<file path="src/rtl/prog_chain_loader_if.sv">
// rtl/prog_chain_loader_if.sv - config word valid/ready channel feeding the chain loader
interface prog_chain_loader_if #(
  parameter int WORD_W = 8
);
  logic [WORD_W-1:0] cfg_data;
  logic              cfg_valid;
  logic              cfg_ready;

  modport master (output cfg_data, output cfg_valid, input cfg_ready);
  modport slave  (input cfg_data, input cfg_valid, output cfg_ready);
endinterface

</file>
<file path="src/rtl/prog_chain_loader.sv">
// rtl/prog_chain_loader.sv - serialises config words onto the programmable-element scan chain
// Optional readback of the old chain contents via prog_tail when PROG_READBACK_EN is defined.
module prog_chain_loader #(
  parameter int CHAIN_LEN = 64,
  parameter int WORD_W    = 8,
  localparam int BL_W     = $clog2(CHAIN_LEN + 1),
  localparam int CW       = $clog2(WORD_W + 1)
) (
  input  logic              clk,
  input  logic              rst_n,
  input  logic              start,
  prog_chain_loader_if.slave cfg,
  output logic              prog_en,
  output logic              prog_in,
  input  logic              prog_tail,
  output logic              busy,
  output logic              done,
  output logic [BL_W-1:0]   bits_left,
  output logic [WORD_W-1:0] rb_data,
  output logic              rb_valid
);

  localparam logic [1:0] S_IDLE  = 2'd0;
  localparam logic [1:0] S_LOAD  = 2'd1;
  localparam logic [1:0] S_SHIFT = 2'd2;
  localparam logic [1:0] S_DONE  = 2'd3;

  logic [1:0]        state;
  logic [WORD_W-1:0] sr;
  logic [CW-1:0]     cnt;
  logic [CW-1:0]     first_cnt;

  // The last word may be shorter than WORD_W; its upper bits are never shifted.
  assign first_cnt = (int'(bits_left) < WORD_W) ? CW'(bits_left) : CW'(WORD_W);

  assign cfg.cfg_ready = (state == S_LOAD);
  assign prog_en       = (state == S_SHIFT);
  assign prog_in       = (state == S_SHIFT) & sr[0];
  assign busy          = (state != S_IDLE);
  assign done          = (state == S_DONE);

  always_ff @(posedge clk or negedge rst_n) begin
    if (!rst_n) begin
      state     <= S_IDLE;
      sr        <= '0;
      cnt       <= '0;
      bits_left <= '0;
    end else begin
      case (state)
        S_IDLE: begin
          if (start) begin
            state     <= S_LOAD;
            bits_left <= BL_W'(CHAIN_LEN);
          end
        end
        S_LOAD: begin
          if (cfg.cfg_valid) begin
            sr    <= cfg.cfg_data;
            cnt   <= first_cnt;
            state <= S_SHIFT;
          end
        end
        S_SHIFT: begin
          sr        <= sr >> 1;
          cnt       <= cnt - CW'(1);
          bits_left <= bits_left - BL_W'(1);
          if (cnt == CW'(1)) begin
            state <= (bits_left == BL_W'(1)) ? S_DONE : S_LOAD;
          end
        end
        default: begin
          state <= S_IDLE;
        end
      endcase
    end
  end

`ifdef PROG_READBACK_EN
  logic [WORD_W-1:0] rb_acc;
  logic [WORD_W-1:0] rb_next;
  logic [CW-1:0]     rb_idx;

  // First bit out of the tail lands in bit 0, matching cfg_data order.
  assign rb_next = rb_acc | (WORD_W'(prog_tail) << rb_idx);

  always_ff @(posedge clk or negedge rst_n) begin
    if (!rst_n) begin
      rb_acc   <= '0;
      rb_idx   <= '0;
      rb_data  <= '0;
      rb_valid <= 1'b0;
    end else begin
      rb_valid <= 1'b0;
      if (state == S_LOAD) begin
        rb_acc <= '0;
        rb_idx <= '0;
      end else if (state == S_SHIFT) begin
        rb_acc <= rb_next;
        rb_idx <= rb_idx + CW'(1);
        if (cnt == CW'(1)) begin
          rb_data  <= rb_next;
          rb_valid <= 1'b1;
        end
      end
    end
  end
`else
  logic unused_tail;
  assign unused_tail = prog_tail;
  assign rb_data     = '0;
  assign rb_valid    = 1'b0;
`endif

endmodule

</file>
<file path="src/flat_wrapper.sv">
// flat-port wrapper written by rule: the top's interface ports become plain ports
module prog_chain_loader_flat 
#(
  parameter int CHAIN_LEN = 64,
  parameter int WORD_W    = 8,
  localparam int BL_W     = $clog2(CHAIN_LEN + 1),
  localparam int CW       = $clog2(WORD_W + 1)
)
  (clk, rst_n, start, prog_en, prog_in, prog_tail, busy, done, bits_left, rb_data, rb_valid, cfg_cfg_data, cfg_cfg_valid, cfg_cfg_ready);
  prog_chain_loader_if #(.WORD_W(WORD_W)) cfg_i ();
  input  logic clk;
  input  logic rst_n;
  input  logic start;
  output logic prog_en;
  output logic prog_in;
  input  logic prog_tail;
  output logic busy;
  output logic done;
  output logic [BL_W-1:0] bits_left;
  output logic [WORD_W-1:0] rb_data;
  output logic rb_valid;
  input wire logic [$bits(cfg_i.cfg_data)-1:0] cfg_cfg_data;
  input wire logic [$bits(cfg_i.cfg_valid)-1:0] cfg_cfg_valid;
  output wire logic [$bits(cfg_i.cfg_ready)-1:0] cfg_cfg_ready;
  assign cfg_i.cfg_data = cfg_cfg_data;
  assign cfg_i.cfg_valid = cfg_cfg_valid;
  assign cfg_cfg_ready = cfg_i.cfg_ready;
  prog_chain_loader #(.CHAIN_LEN(CHAIN_LEN), .WORD_W(WORD_W)) u_core (.clk(clk), .rst_n(rst_n), .start(start), .cfg(cfg_i), .prog_en(prog_en), .prog_in(prog_in), .prog_tail(prog_tail), .busy(busy), .done(done), .bits_left(bits_left), .rb_data(rb_data), .rb_valid(rb_valid));
endmodule
</file>
<file path="config.mk">
export PLATFORM = asap7
export DESIGN_NAME = prog_chain_loader_flat
export DESIGN_NICKNAME = d
export VERILOG_FILES = /design/src/rtl/prog_chain_loader_if.sv /design/src/rtl/prog_chain_loader.sv /design/src/flat_wrapper.sv
export SDC_FILE = /design/constraint.sdc
export NUM_CORES = 1
export LEC_CHECK = 0
export BUFFER_PORTS_ARGS = -buffer_cell BUFx2_ASAP7_75t_R
export CAP_MARGIN = 20
export CORE_MARGIN = 1.5
export CORE_UTILIZATION = 58
export CORNER = WC
export DETAILED_ROUTE_END_ITERATION = 8
export HOLD_SLACK_MARGIN = 5.0
export PLACE_DENSITY = 0.82
export SETUP_SLACK_MARGIN = 40.0
export SLEW_MARGIN = 20
export SYNTH_ARGS = -nofsm -noshare
export SYNTH_HDL_FRONTEND = slang
export SYNTH_SLANG_ARGS = --single-unit
</file>
<file path="constraint.sdc">
# times in ps, capacitances in fF
create_clock -name clk -period 636 [get_ports clk]
set_input_delay 63.6 -clock clk [delete_from_list [all_inputs] [get_ports clk]]
set_output_delay 63.6 -clock clk [all_outputs]
set_load 2 [all_outputs]
</file>
== Word-level counts from Yosys, hierarchy flattened ==
Index checks and enable logic that the tools add are counted.

* Bitwise gates (word level): 1
* Mux-type cells: 12
* Equal/unequal tests: 8
* Magnitude comparators: 1
* Add/subtract/negate cells: 2
* Reductions and logical operators: 7

{| class="wikitable"
|+ Operators by type and width
! operator !! count
|-
| $pmux 8 s2 || 1
|-
| $pmux 7 s2 || 1
|-
| $mux 2 || 4
|-
| $mux 4 || 2
|-
| $mux 8 || 1
|-
| $pmux 4 s2 || 1
|-
| $eq 7x1->1 const B || 1
|-
| $lt 7x4->1 const B || 1
|-
| $mux 7 || 1
|-
| $sub 7x1->7 const B || 1
|-
| $pmux 2 s3 || 1
|-
| $reduce_bool 2->1 || 3
|-
| $eq 2x2->1 const B || 2
|-
| $eq 4x1->1 const B || 1
|-
| $ne 2x2->1 const B || 2
|-
| $reduce_and 2->1 || 2
|-
| $sub 4x1->4 const B || 1
|-
| $reduce_and 3->1 || 1
|-
| $eq 2x1->1 const B || 1
|-
| $logic_not 2->1 || 1
|-
| $ne 2x1->1 const B || 1
|-
| $and 1x1->1 || 1
|}

* Word-level logic and storage cells: 35
* Input bits: 13
* Flip-flop bits (word level): 21
* Output and inout port bits: 21

== Longest topological paths before layout ==
Gate-level depths: netlist of run 1.

* Word-level depth: 4
* Gate-level depth with buffers: 6
* Depth with buffers taken out: 5

== Worst setup path before layout of run 1 ==
No wires, ideal clock.

* Path kind: register -> register
* Start point: reg u_core.state[1]
* End point: reg u_core.sr[6]
* Arrival: 292.7 ps
* Period minus slack after synthesis: 329.8 ps
* Data required time: 598.9 ps
* Cell stages (with the launch flop): 7
* Path slack: 306.2 ps
* Buffers on the path: 2
* Setup time: 37.1 ps
* Path through: DFFASRHQNx1 > BUFx12f > INVx8 > NAND2x1 > BUFx3 > OA211x2 > AOI21x1

* Longest elaborated chain between the ends: 3
* Elaborated cells on any way between the ends: 6
* Classes of those cells: eq/ne: 3; mux: 1; reduce/logical: 2

{| class="wikitable"
|+ RTL lines
! item !! RTL line !! text
|-
| start: declaration || prog_chain_loader.sv:28 || <nowiki>logic [1:0] state;</nowiki>
|-
| start signal: assignment || prog_chain_loader.sv:68 || <nowiki>state <= (bits_left == BL_W'(1)) ? S_DONE : S_LOAD;</nowiki>
|-
| $eq 2x1->1 or $eq 2x2->1 (tied branches) || prog_chain_loader.sv:49 || <nowiki>case (state)</nowiki>
|-
| $ne 2x2->1 (no line) or $reduce_bool 2->1 (tied branches) || n/a ||
|-
| $reduce_and 2->1 (no line) || n/a ||
|-
| end signal: assignment || prog_chain_loader.sv:58 || <nowiki>sr <= cfg.cfg_data;</nowiki>
|-
| end signal: assignment || prog_chain_loader.sv:64 || <nowiki>sr <= sr >> 1;</nowiki>
|-
| end: declaration || prog_chain_loader.sv:29 || <nowiki>logic [WORD_W-1:0] sr;</nowiki>
|}

Several ways; a longest one is shown, not always the timed one.
A chain may end at the register's enable or synchronous reset.

== Worst setup path in the final report of run 1 ==
* Start point: reg u_core.state[1]
* End point: out prog_en

* Longest elaborated chain between the ends: 1

{| class="wikitable"
|+ RTL lines
! item !! RTL line !! text
|-
| $eq 2x2->1 || prog_chain_loader.sv:37 || <nowiki>assign prog_en = (state == S_SHIFT);</nowiki>
|-
| end: declaration || flat_wrapper.sv:14 || <nowiki>output logic prog_en;</nowiki>
|}

No other way between the ends.

==> flow_summary.toml, run 1 <==
[worst_setup_path]
r2r-start = "u_core.state[1]"
worst_ep_required_time_ps = 572
worstPathCellList = "INVx8 > NAND2x1 > INVx2 > BUFx2"
startpoint = "u_core.state[1]"
crit_path_max_incr_delay_ps = 176
worst_ep_arrival_time_ps = 513
crit_type = "register to primary output"
r2r_slack_ps = 150
startpoint_type = "register"
crit_slowest_cell = "DFFASRHQNx1"
endpoint_kind = "primary output"
worst-path-max-fanout = 14

[detailed_routing]
m4_length_um = 37
drt-initial-drc-count = 37
dr.pass1.iters = 4
wl_um = 376
drc = 0
ant_nets = 0
wl_per_cell_um = 1.72
dr_wl_m3_um = 201
drt-m2-wl_um = 116
vias_per_cell = 6.45
route.vias.total = 1406

[yosys]
yosys.area.top_type = "DFFASRHQNx1"
synthCells = 137
synth.distinct_cells = 31
synth_warnings = 1
ys_seq_area_frac = 0.417
synth.avg_cell_area_um2 = 0.139
synth_area_um2 = 19.1
synth_top_area_frac = 0.417
ys_ff_latch = 21
synth_area_leaders = "DFFASRHQNx1, AOI21x1, INVx1"

[layout]
nets = 192
syn_to_final_growth_pct = 14.7
drive_above_1_share = 0.281
n_antenna_cell = 0

[worst_hold_path]
hp-start = "cfg_cfg_data[7]"
min_path_type = "input pin to register"

[global_route]
grt_overflow = 0
grt.total_usage = 0.0609
grt_pass1_wl_um = 616
grt_pass1_vias = 1365
grt_max_degree = 22

[timing]
fmax_mhz = 1730
worstMarginPinSlew_ps = 189
fin_tns_setup_ps = 0
slew_viol_final = 0
rsz0062_at_grt = "no"
clock_skew_ps = 7.07
max_slew_margin = 0.408
hold_viol = 0
setup_violations = 0
fin_crit_sh = 0.907
layout_min_cycle_time_ps = 577
fin_hold_ws_ps = 14.4

[power_and_ir_drop]
finalPower_uw = 181
ir_worst_vdd_mv = 5.24
leakagePower_uw = 0.187
power_density_nw_per_um2 = 8260

[floorplan]
top_level_ports = 34
die_h_um = 8.74
core_area_um2 = 30.9
die_area_um2 = 76.3
num_rows = 20
fp.dieW_um = 8.74
initial_core_util = 0.617

[job]
max-cap-violations = 0

[run_status]
outcome = "finished, final reports clean"

[cts]
clk-insertion-delay-late_ps = 71
cts_buffers = 3
cts_max_path_buffers = 2
ctsResizeCount = 0
cts_tree = "done"
clkSinkCount = 21
cts-htree-levels = 1
root_buffer = "BUFx2"
clkTransAtPathRegs_ps = 57

[placed_design]
port_buffers = 23
place.gp.congestion = 0.507
dp_hpwl_um = 287
-- cell type report --
type,count,area [µm²]
fill,164,9.01
multi-input combinational,75,8.06
sequential,21,7.96
timing repair buffer,25,1.82
tie,30,1.31
tap,40,1.17
inverter,23,1.15
clock buffer,4,0.423
-- worst paths after layout --
| path | to | cells past startpoint |
|---|---|---|
| max in group asynchronous | u_core.sr[1] | 2 |
| hold reg to reg | u_core.sr[4] | 1 |
| setup reg to reg | u_core.cnt[1] | 5 |
| hold / removal | u_core.sr[7] | 2 |
| min in group asynchronous | u_core.sr[7] | 2 |
| setup / recovery | prog_en | 4 |
-- flip-flops by register name, indices dropped and copies added, names as in the netlist --
register / cells
u_core.state: 2
u_core.cnt: 4
u_core.bits_left: 7
u_core.sr: 8
-- layout by cell type, fill, tap and decap left out --
master,n
AND2x2,6
AND3x1,7
AND4x1,6
AND5x1,1
AO21x1,5
AO221x1,3
AOI211x1,2
AOI21x1,10
BUFx10,1
BUFx2,28
DFFASRHQNx1,21
INVx1,20
INVx2,1
INVx3,1
INVx8,1
NAND2x1,5
NOR2x1,4
NOR3x1,1
OA211x2,7
OA21x2,3
OA222x2,1
OA22x2,1
OAI21x1,2
OAI22x1,2
OR3x1,2
OR4x1,7
TIEHIx1,21
TIELOx1,9
-- cells by family after synthesis --
family | after synthesis | synth area share
simple gates | 39 | 0.194
compound gates | 36 | 0.228
buf+inv | 39 | 0.156
other cells | 2 | 0.00458
flops | 21 | 0.417
-- synthesized netlist by cell type --
cell type    number
OR3x1             2
OAI21x1           2
DFFASRHQNx1      21
NAND2x1           5
OR4x1             7
TIELOx1           1
NOR3x1            1
AOI21x1          10
INVx8             1
AO21x1            5
INVx3             1
BUFx5             1
AND3x1            7
BUFx12f           2
INVx2             1
OA21x2            3
OA211x2           7
TIEHIx1           1
NOR2x1            4
AND4x1            6
AO221x1           3
INVx1            20
BUFx3             1
BUFx2             9
AND5x1            1
AND2x2            6
BUFx6f            3
OA22x2            1
OA222x2           1
AOI211x1          2
OAI22x1           2
-- per-layer routing --
| metal | vias to the layer above | share of wire | track usage |
|---|---|---|---|
| M7 | - | 0 | 0 |
| M6 | 0 | 0 | 0 |
| M5 | 0 | 0.056 | 0.0257 |
| M4 | 27 | 0.098 | 0.0202 |
| M3 | 112 | 0.53 | 0.135 |
| M2 | 750 | 0.31 | 0.116 |
| M1 | 517 | - | - |
-- power by group --
group | switching (µW) | internal [µW]
Combinational | 50.0 | 44.5
Clock | 9.44 | 8.97
Sequential | 16.9 | 50.8
-- per-stage QoR --
stage                     instance area [µm²]  worst slack [ps]  cells   util
after floorplan                          20.3               306    165      -
after global placement                   21.4               157    213  0.692
after detailed placement                 21.4               154    213  0.692
after CTS                                21.9              60.8    218  0.708
after global routing                     21.9              43.1    218  0.708
final                                    21.9              59.4    218  0.708
-- repair_timing --
action / in CTS / in global routing
setup buffers: 0 / 0
endpoints found under the hold margin: 12 / 0
hold buffers: 1 / 0
-- critical path, delay by kind of cell (launching register included) --
family / cells / cell delay [ps]
buffers and inverters: 3 / 174
DFF: 1 / 176
and+or+nand+nor: 1 / 86
No activity file was read; power rests on OpenSTA's default activity.
==> inputs of run 2 (changes only) <==
--- a/config.mk
+++ b/config.mk
@@ -9,9 +9,10 @@
 export CAP_MARGIN = 20
 export CORE_MARGIN = 1.5
-export CORE_UTILIZATION = 58
+export CORE_UTILIZATION = 60
 export CORNER = WC
+export CTS_BUF_LIST = BUFx4_ASAP7_75t_R
 export DETAILED_ROUTE_END_ITERATION = 8
 export HOLD_SLACK_MARGIN = 5.0
-export PLACE_DENSITY = 0.82
+export PLACE_DENSITY = 0.85
 export SETUP_SLACK_MARGIN = 40.0
 export SLEW_MARGIN = 20
==> constraint.sdc (replaced) <==
# times in ps, capacitances in fF
create_clock -name clk -period 636 [get_ports clk]
set_input_delay 0 -clock clk [delete_from_list [all_inputs] [get_ports clk]]
set_output_delay 0 -clock clk [all_outputs]
set_load 2 [all_outputs]
==> run 2 against run 1 <==
Against the previous run:
- register-to-register slack worse by 22 ps
- count of clock-buffer cells in the layout unchanged
- via count up 3.1%
- worst hold slack worse by 8.2 ps
- clock skew down 2.7 ps
- setup slack better by 62 ps
- non-clock buffer count up 15
- die area down 2.2%
- wire length up 2.1%
- combinational power up 2%
- highest routed layer unchanged
==> flow_summary.toml, run 2 (same netlist as run 1, synthesis figures left out) <==
[layout]
fin_cells = 233
nets = 207
largest_reg_flops = 8
n_antenna_cell = 0
reg.largest.list = "u_core.sr (8), u_core.bits_left (7), u_core.cnt (4)"
top_register = "u_core.sr"
fin_util = 0.758
syn_to_final_growth_pct = 20.4
fill_cells = 156
final_cell_mix = "BUFx2, DFFASRHQNx1, TIEHIx1"
drive_above_1_share = 0.337
layout_commonest_cell = "BUFx2"

[global_route]
grt_pass1_vias = 1369
grt_pass1_wl_um = 631
grt_overflow = 0
grt_max_degree = 22
grt.total_usage = 0.0622

[floorplan]
core_area_um2 = 30.3
die_area_um2 = 74.6
num_rows = 20
die_h_um = 8.64
top_level_ports = 34
fp.dieW_um = 8.64
initial_core_util = 0.629

[worst_setup_path]
crit_type = "register to primary output"
startpoint_type = "register"
endpoint_kind = "primary output"
reg2reg_depth = 6
r2r-start = "u_core.state[1]"
r2r_end = "u_core.state[1]"
r2r_slack_ps = 128
worst-path-max-fanout = 14
worst_ep_arrival_time_ps = 515
worst_ep_required_time_ps = 636

[timing]
clock_skew_ps = 4.38
setup_violations = 0
fin_hold_ws_ps = 6.18
hold_viol = 0
layout_min_cycle_time_ps = 515
fin_tns_setup_ps = 0
slew_viol_final = 0
rsz0062_at_grt = "no"
fin_crit_sh = 0.810
worstMarginPinSlew_ps = 199
max_slew_margin = 0.378
fmax_mhz = 1940

[detailed_routing]
wl_per_cell_um = 1.65
wl_um = 384
drt-initial-drc-count = 72
ant_nets = 0
route.vias.total = 1450
drc = 0
vias_per_cell = 6.22
dr.pass1.iters = 3

[cts]
cts_max_path_buffers = 2
cts-htree-levels = 1
ctsHoldBuffers = 16
clkSinkCount = 21
root_buffer = "BUFx4"
ctsResizeCount = 0
cts_buffers = 3
postCtsSetupBuffers = 0
clk-insertion-delay-late_ps = 74
clkTransAtPathRegs_ps = 34
cts_tree = "done"

[worst_hold_path]
hp-start = "cfg_cfg_data[7]"
min_to = "u_core.sr[7]"
whs_path_depth = 4
min_path_type = "input pin to register"

[placed_design]
place.gp.congestion = 0.498
port_buffers = 23
dp_hpwl_um = 288
place_inst = 213

[power_and_ir_drop]
power_density_nw_per_um2 = 7920
ir_worst_vdd_mv = 4.89
leakagePower_uw = 0.201

[run_status]
outcome = "finished, final reports clean"

[job]
max-cap-violations = 0
run 2: final cells by class:
cell class / count / area [µm²] / area share
timing repair buffer: 40 / 2.92 / 0.127
inverter: 23 / 1.15 / 0.0501
clock buffer: 4 / 0.408 / 0.0178
tap: 40 / 1.17 / 0.0508
sequential: 21 / 7.96 / 0.346
tie: 30 / 1.31 / 0.0571
multi-input combinational: 75 / 8.06 / 0.351
run 2: worst max-delay path by stage:
stage                     slack, ps              end  cells after the start       startpoint
final                           121          prog_en                      4  u_core.state[1]
after global routing            107          prog_en                      4  u_core.state[1]
after CTS                       129          prog_en                      4  u_core.state[1]
after detailed placement        161  u_core.state[1]                      5  u_core.state[1]
after global placement          166  u_core.state[1]                      5  u_core.state[1]
after floorplan                 306     u_core.sr[6]                      6  u_core.state[1]
run 2: report_power, final:
part,switching (µW),total (µW),internal (µW)
clock,8.93,17.8,8.85
sequential,16.9,67.9,50.9
combinational,49.9,96.2,46.2
run 2: metal layers:
metal,vias to the layer above,wire length [µm],global-route usage
M5,0,9,0.0136
M3,105,200,0.131
M2,781,130,0.133
M6,0,0,0
M4,17,44,0.0242
M7,-,0,0
M1,547,-,-
run 2: per-stage QoR:
step / total power, µW / worst slack [ps] / instance area [µm²]
2_1_floorplan: 155 / 306 / 20.3
3_3_place_gp: 160 / 166 / 21.4
3_5_place_dp: 162 / 161 / 21.4
4_1_cts: 182 / 129 / 23.0
5_1_grt: 189 / 107 / 23.0
6_report: 182 / 121 / 23.0
run 2: worst max-delay path, stage by stage, from the launching register on:
cell and delay (ps):
DFFASRHQNx1 173, INVx8 43, NAND2x1 87, INVx2 77
BUFx2 56
==> inputs of run 3 (changes only) <==
Settings changed: CORE_UTILIZATION 60 to 56, PLACE_DENSITY 0.85 to 0.8.
Clock period 636 ps to 490 ps, I/O delays scaled along.
==> run 3 against run 2 <==
Against the previous run:
- sequential power increased by 28%
- highest routed layer unchanged
- clock power increased by 31%
- combinational power increased by 34%
- register-to-register slack got worse by 55 ps
- clock skew decreased by 0.95 ps
- count of clock-buffer cells in the layout unchanged
- global-route usage decreased by 0.10 points
- critical path type is now register to register
- non-clock buffer count increased by 4
- final area increased by 1.5%
- setup slack got worse by 48 ps
==> flow_summary.toml, run 3 (same netlist as run 1, synthesis figures left out) <==
[run_status]
outcome = "finished, final reports clean"

[power_and_ir_drop]
power.net_switching_uw = 99.5
power_frac_clock = 0.098
leakagePower_uw = 0.205
ir_worst_vdd_mv = 6.85
power_density_nw_per_um2 = 10300
switching_share = 0.416
internal_power_uw = 139
pwr-share-seq = 0.364
finalPower_uw = 239
combinationalPowerShare = 0.538

[timing]
rsz0062_at_grt = "no"
clock_skew_ps = 3.44
worstMarginPinSlew_ps = 144
slew_viol_final = 0
hold_viol = 0
fmax_mhz = 2400
setup_ws_ps = 73.0
fin_tns_setup_ps = 0
layout_min_cycle_time_ps = 417
setup_violations = 0
fin_crit_sh = 0.851
max_slew_margin = 0.548

[global_route]
grt.total_usage = 0.0612
grt_pass1_wl_um = 628
grt_overflow = 0
grt_pass1_vias = 1377
grt_max_degree = 22

[worst_setup_path]
worst_ep_arrival_time_ps = 468
endpoint_kind = "register"
crit_type = "register to register"
startpoint_type = "register"
worst-path-max-fanout = 14
worst_ep_required_time_ps = 541

[cts]
postCtsSetupBuffers = 0
cts_max_path_buffers = 2
cts-htree-levels = 1
cts_tree = "done"
clkSinkCount = 21
cts_buffers = 3
clkTransAtPathRegs_ps = 34
clk-insertion-delay-late_ps = 74
root_buffer = "BUFx4"

[layout]
reg.largest.list = "u_core.sr (8), u_core.bits_left (7), u_core.cnt (4)"
regArea_um2 = 7.96
drive_above_1_share = 0.350
multi_input_area_um2 = 8.06
largest_reg_flops = 8
n_antenna_cell = 0
fill_cells = 192
top_register = "u_core.sr"
nets = 211
layout_commonest_cell = "BUFx2"
syn_to_final_growth_pct = 22.2
final_cell_mix = "BUFx2, DFFASRHQNx1, TIEHIx1"

[detailed_routing]
wl_um = 393
drt-initial-drc-count = 42
drc = 0
wl_per_cell_um = 1.64
vias_per_cell = 6.17
route.vias.total = 1474
dr.pass1.iters = 2
ant_nets = 0

[placed_design]
dp_hpwl_um = 295
place.gp.congestion = 0.488
pre_cts_ws_ps = 103
port_buffers = 23

[floorplan]
num_rows = 21
fp.dieW_um = 8.84
initial_core_util = 0.583
die_h_um = 8.84
core_area_um2 = 32.8
top_level_ports = 34
die_area_um2 = 78.1

[worst_hold_path]
min_path_type = "input pin to async pin"

[job]
max-cap-violations = 0
[run 3: cell types whose count changed in the layout (fill, tap and decap cells not counted), sizes merged]
cell	delta
BUF	+4
[run 3: final timing paths]
check | start | end | slack [ps] | depth (start not counted)
setup / recovery | u_core.state[1] | u_core.state[1] | 73 | 6
hold / removal | rst_n | u_core.bits_left[2] | 13 | 4
setup reg to reg | u_core.state[1] | u_core.state[1] | 73 | 6
hold reg to reg | u_core.sr[3] | u_core.sr[2] | 80 | 1
max in group asynchronous | rst_n | u_core.sr[6] | 441 | 4
min in group clk | cfg_cfg_data[0] | u_core.sr[0] | 23 | 6
[run 3: metal layers]
metal	GRT usage	share of wire	up-vias	routed length [µm]
M7	0	0	-	0
M6	0	0	0	0
M5	0.0185	0.048	0	19
M4	0.0206	0.094	22	37
M3	0.135	0.51	95	201
M2	0.122	0.34	802	135
M1	-	-	555	-
[run 3: cell type report]
class,instances,share of cell area
multi-input combinational,75,0.346
sequential,21,0.341
timing repair buffer,44,0.137
tie,30,0.0563
tap,42,0.0525
inverter,23,0.0494
clock buffer,4,0.0175
[run 3: through the flow]
| step | cells | instance area [µm²] | util | hold slack (ps) |
|---|---|---|---|---|
| finish | 239 | 23.3 | 0.712 | 13.1 |
| global route | 239 | 23.3 | 0.712 | 15.8 |
| CTS | 239 | 23.3 | 0.712 | 9.89 |
| detailed placement | 218 | 21.7 | 0.662 | 31.2 |
| global placement | 218 | 21.7 | 0.662 | 30.3 |
| floorplan | 165 | 20.3 | - | -28.2 |
[run 3: power groups by stage]
stage	combinational, µW	clock, µW	sequential, µW
finish	129	23.4	87.2
floorplan	118	0	82.8
CTS	129	23.6	87.0
global route	135	24.9	88.5
global placement	122	0	87.0
detailed placement	125	0	88.1
[run 3: timing repair]
| action | 4_1_cts | 5_1_grt |
|---|---|---|
| hold endpoints to repair | 32 | 0 |
| gates resized for setup | 0 | 0 |
| hold buffers | 17 | 0 |
[run 3: critical path, cell delays in order (launching register included)]
cell,delay (ps)
DFFASRHQNx1,145
INVx8,36
NAND2x1,26
INVx2,50
AND4x1,58
OA222x2,49
BUFx2,27
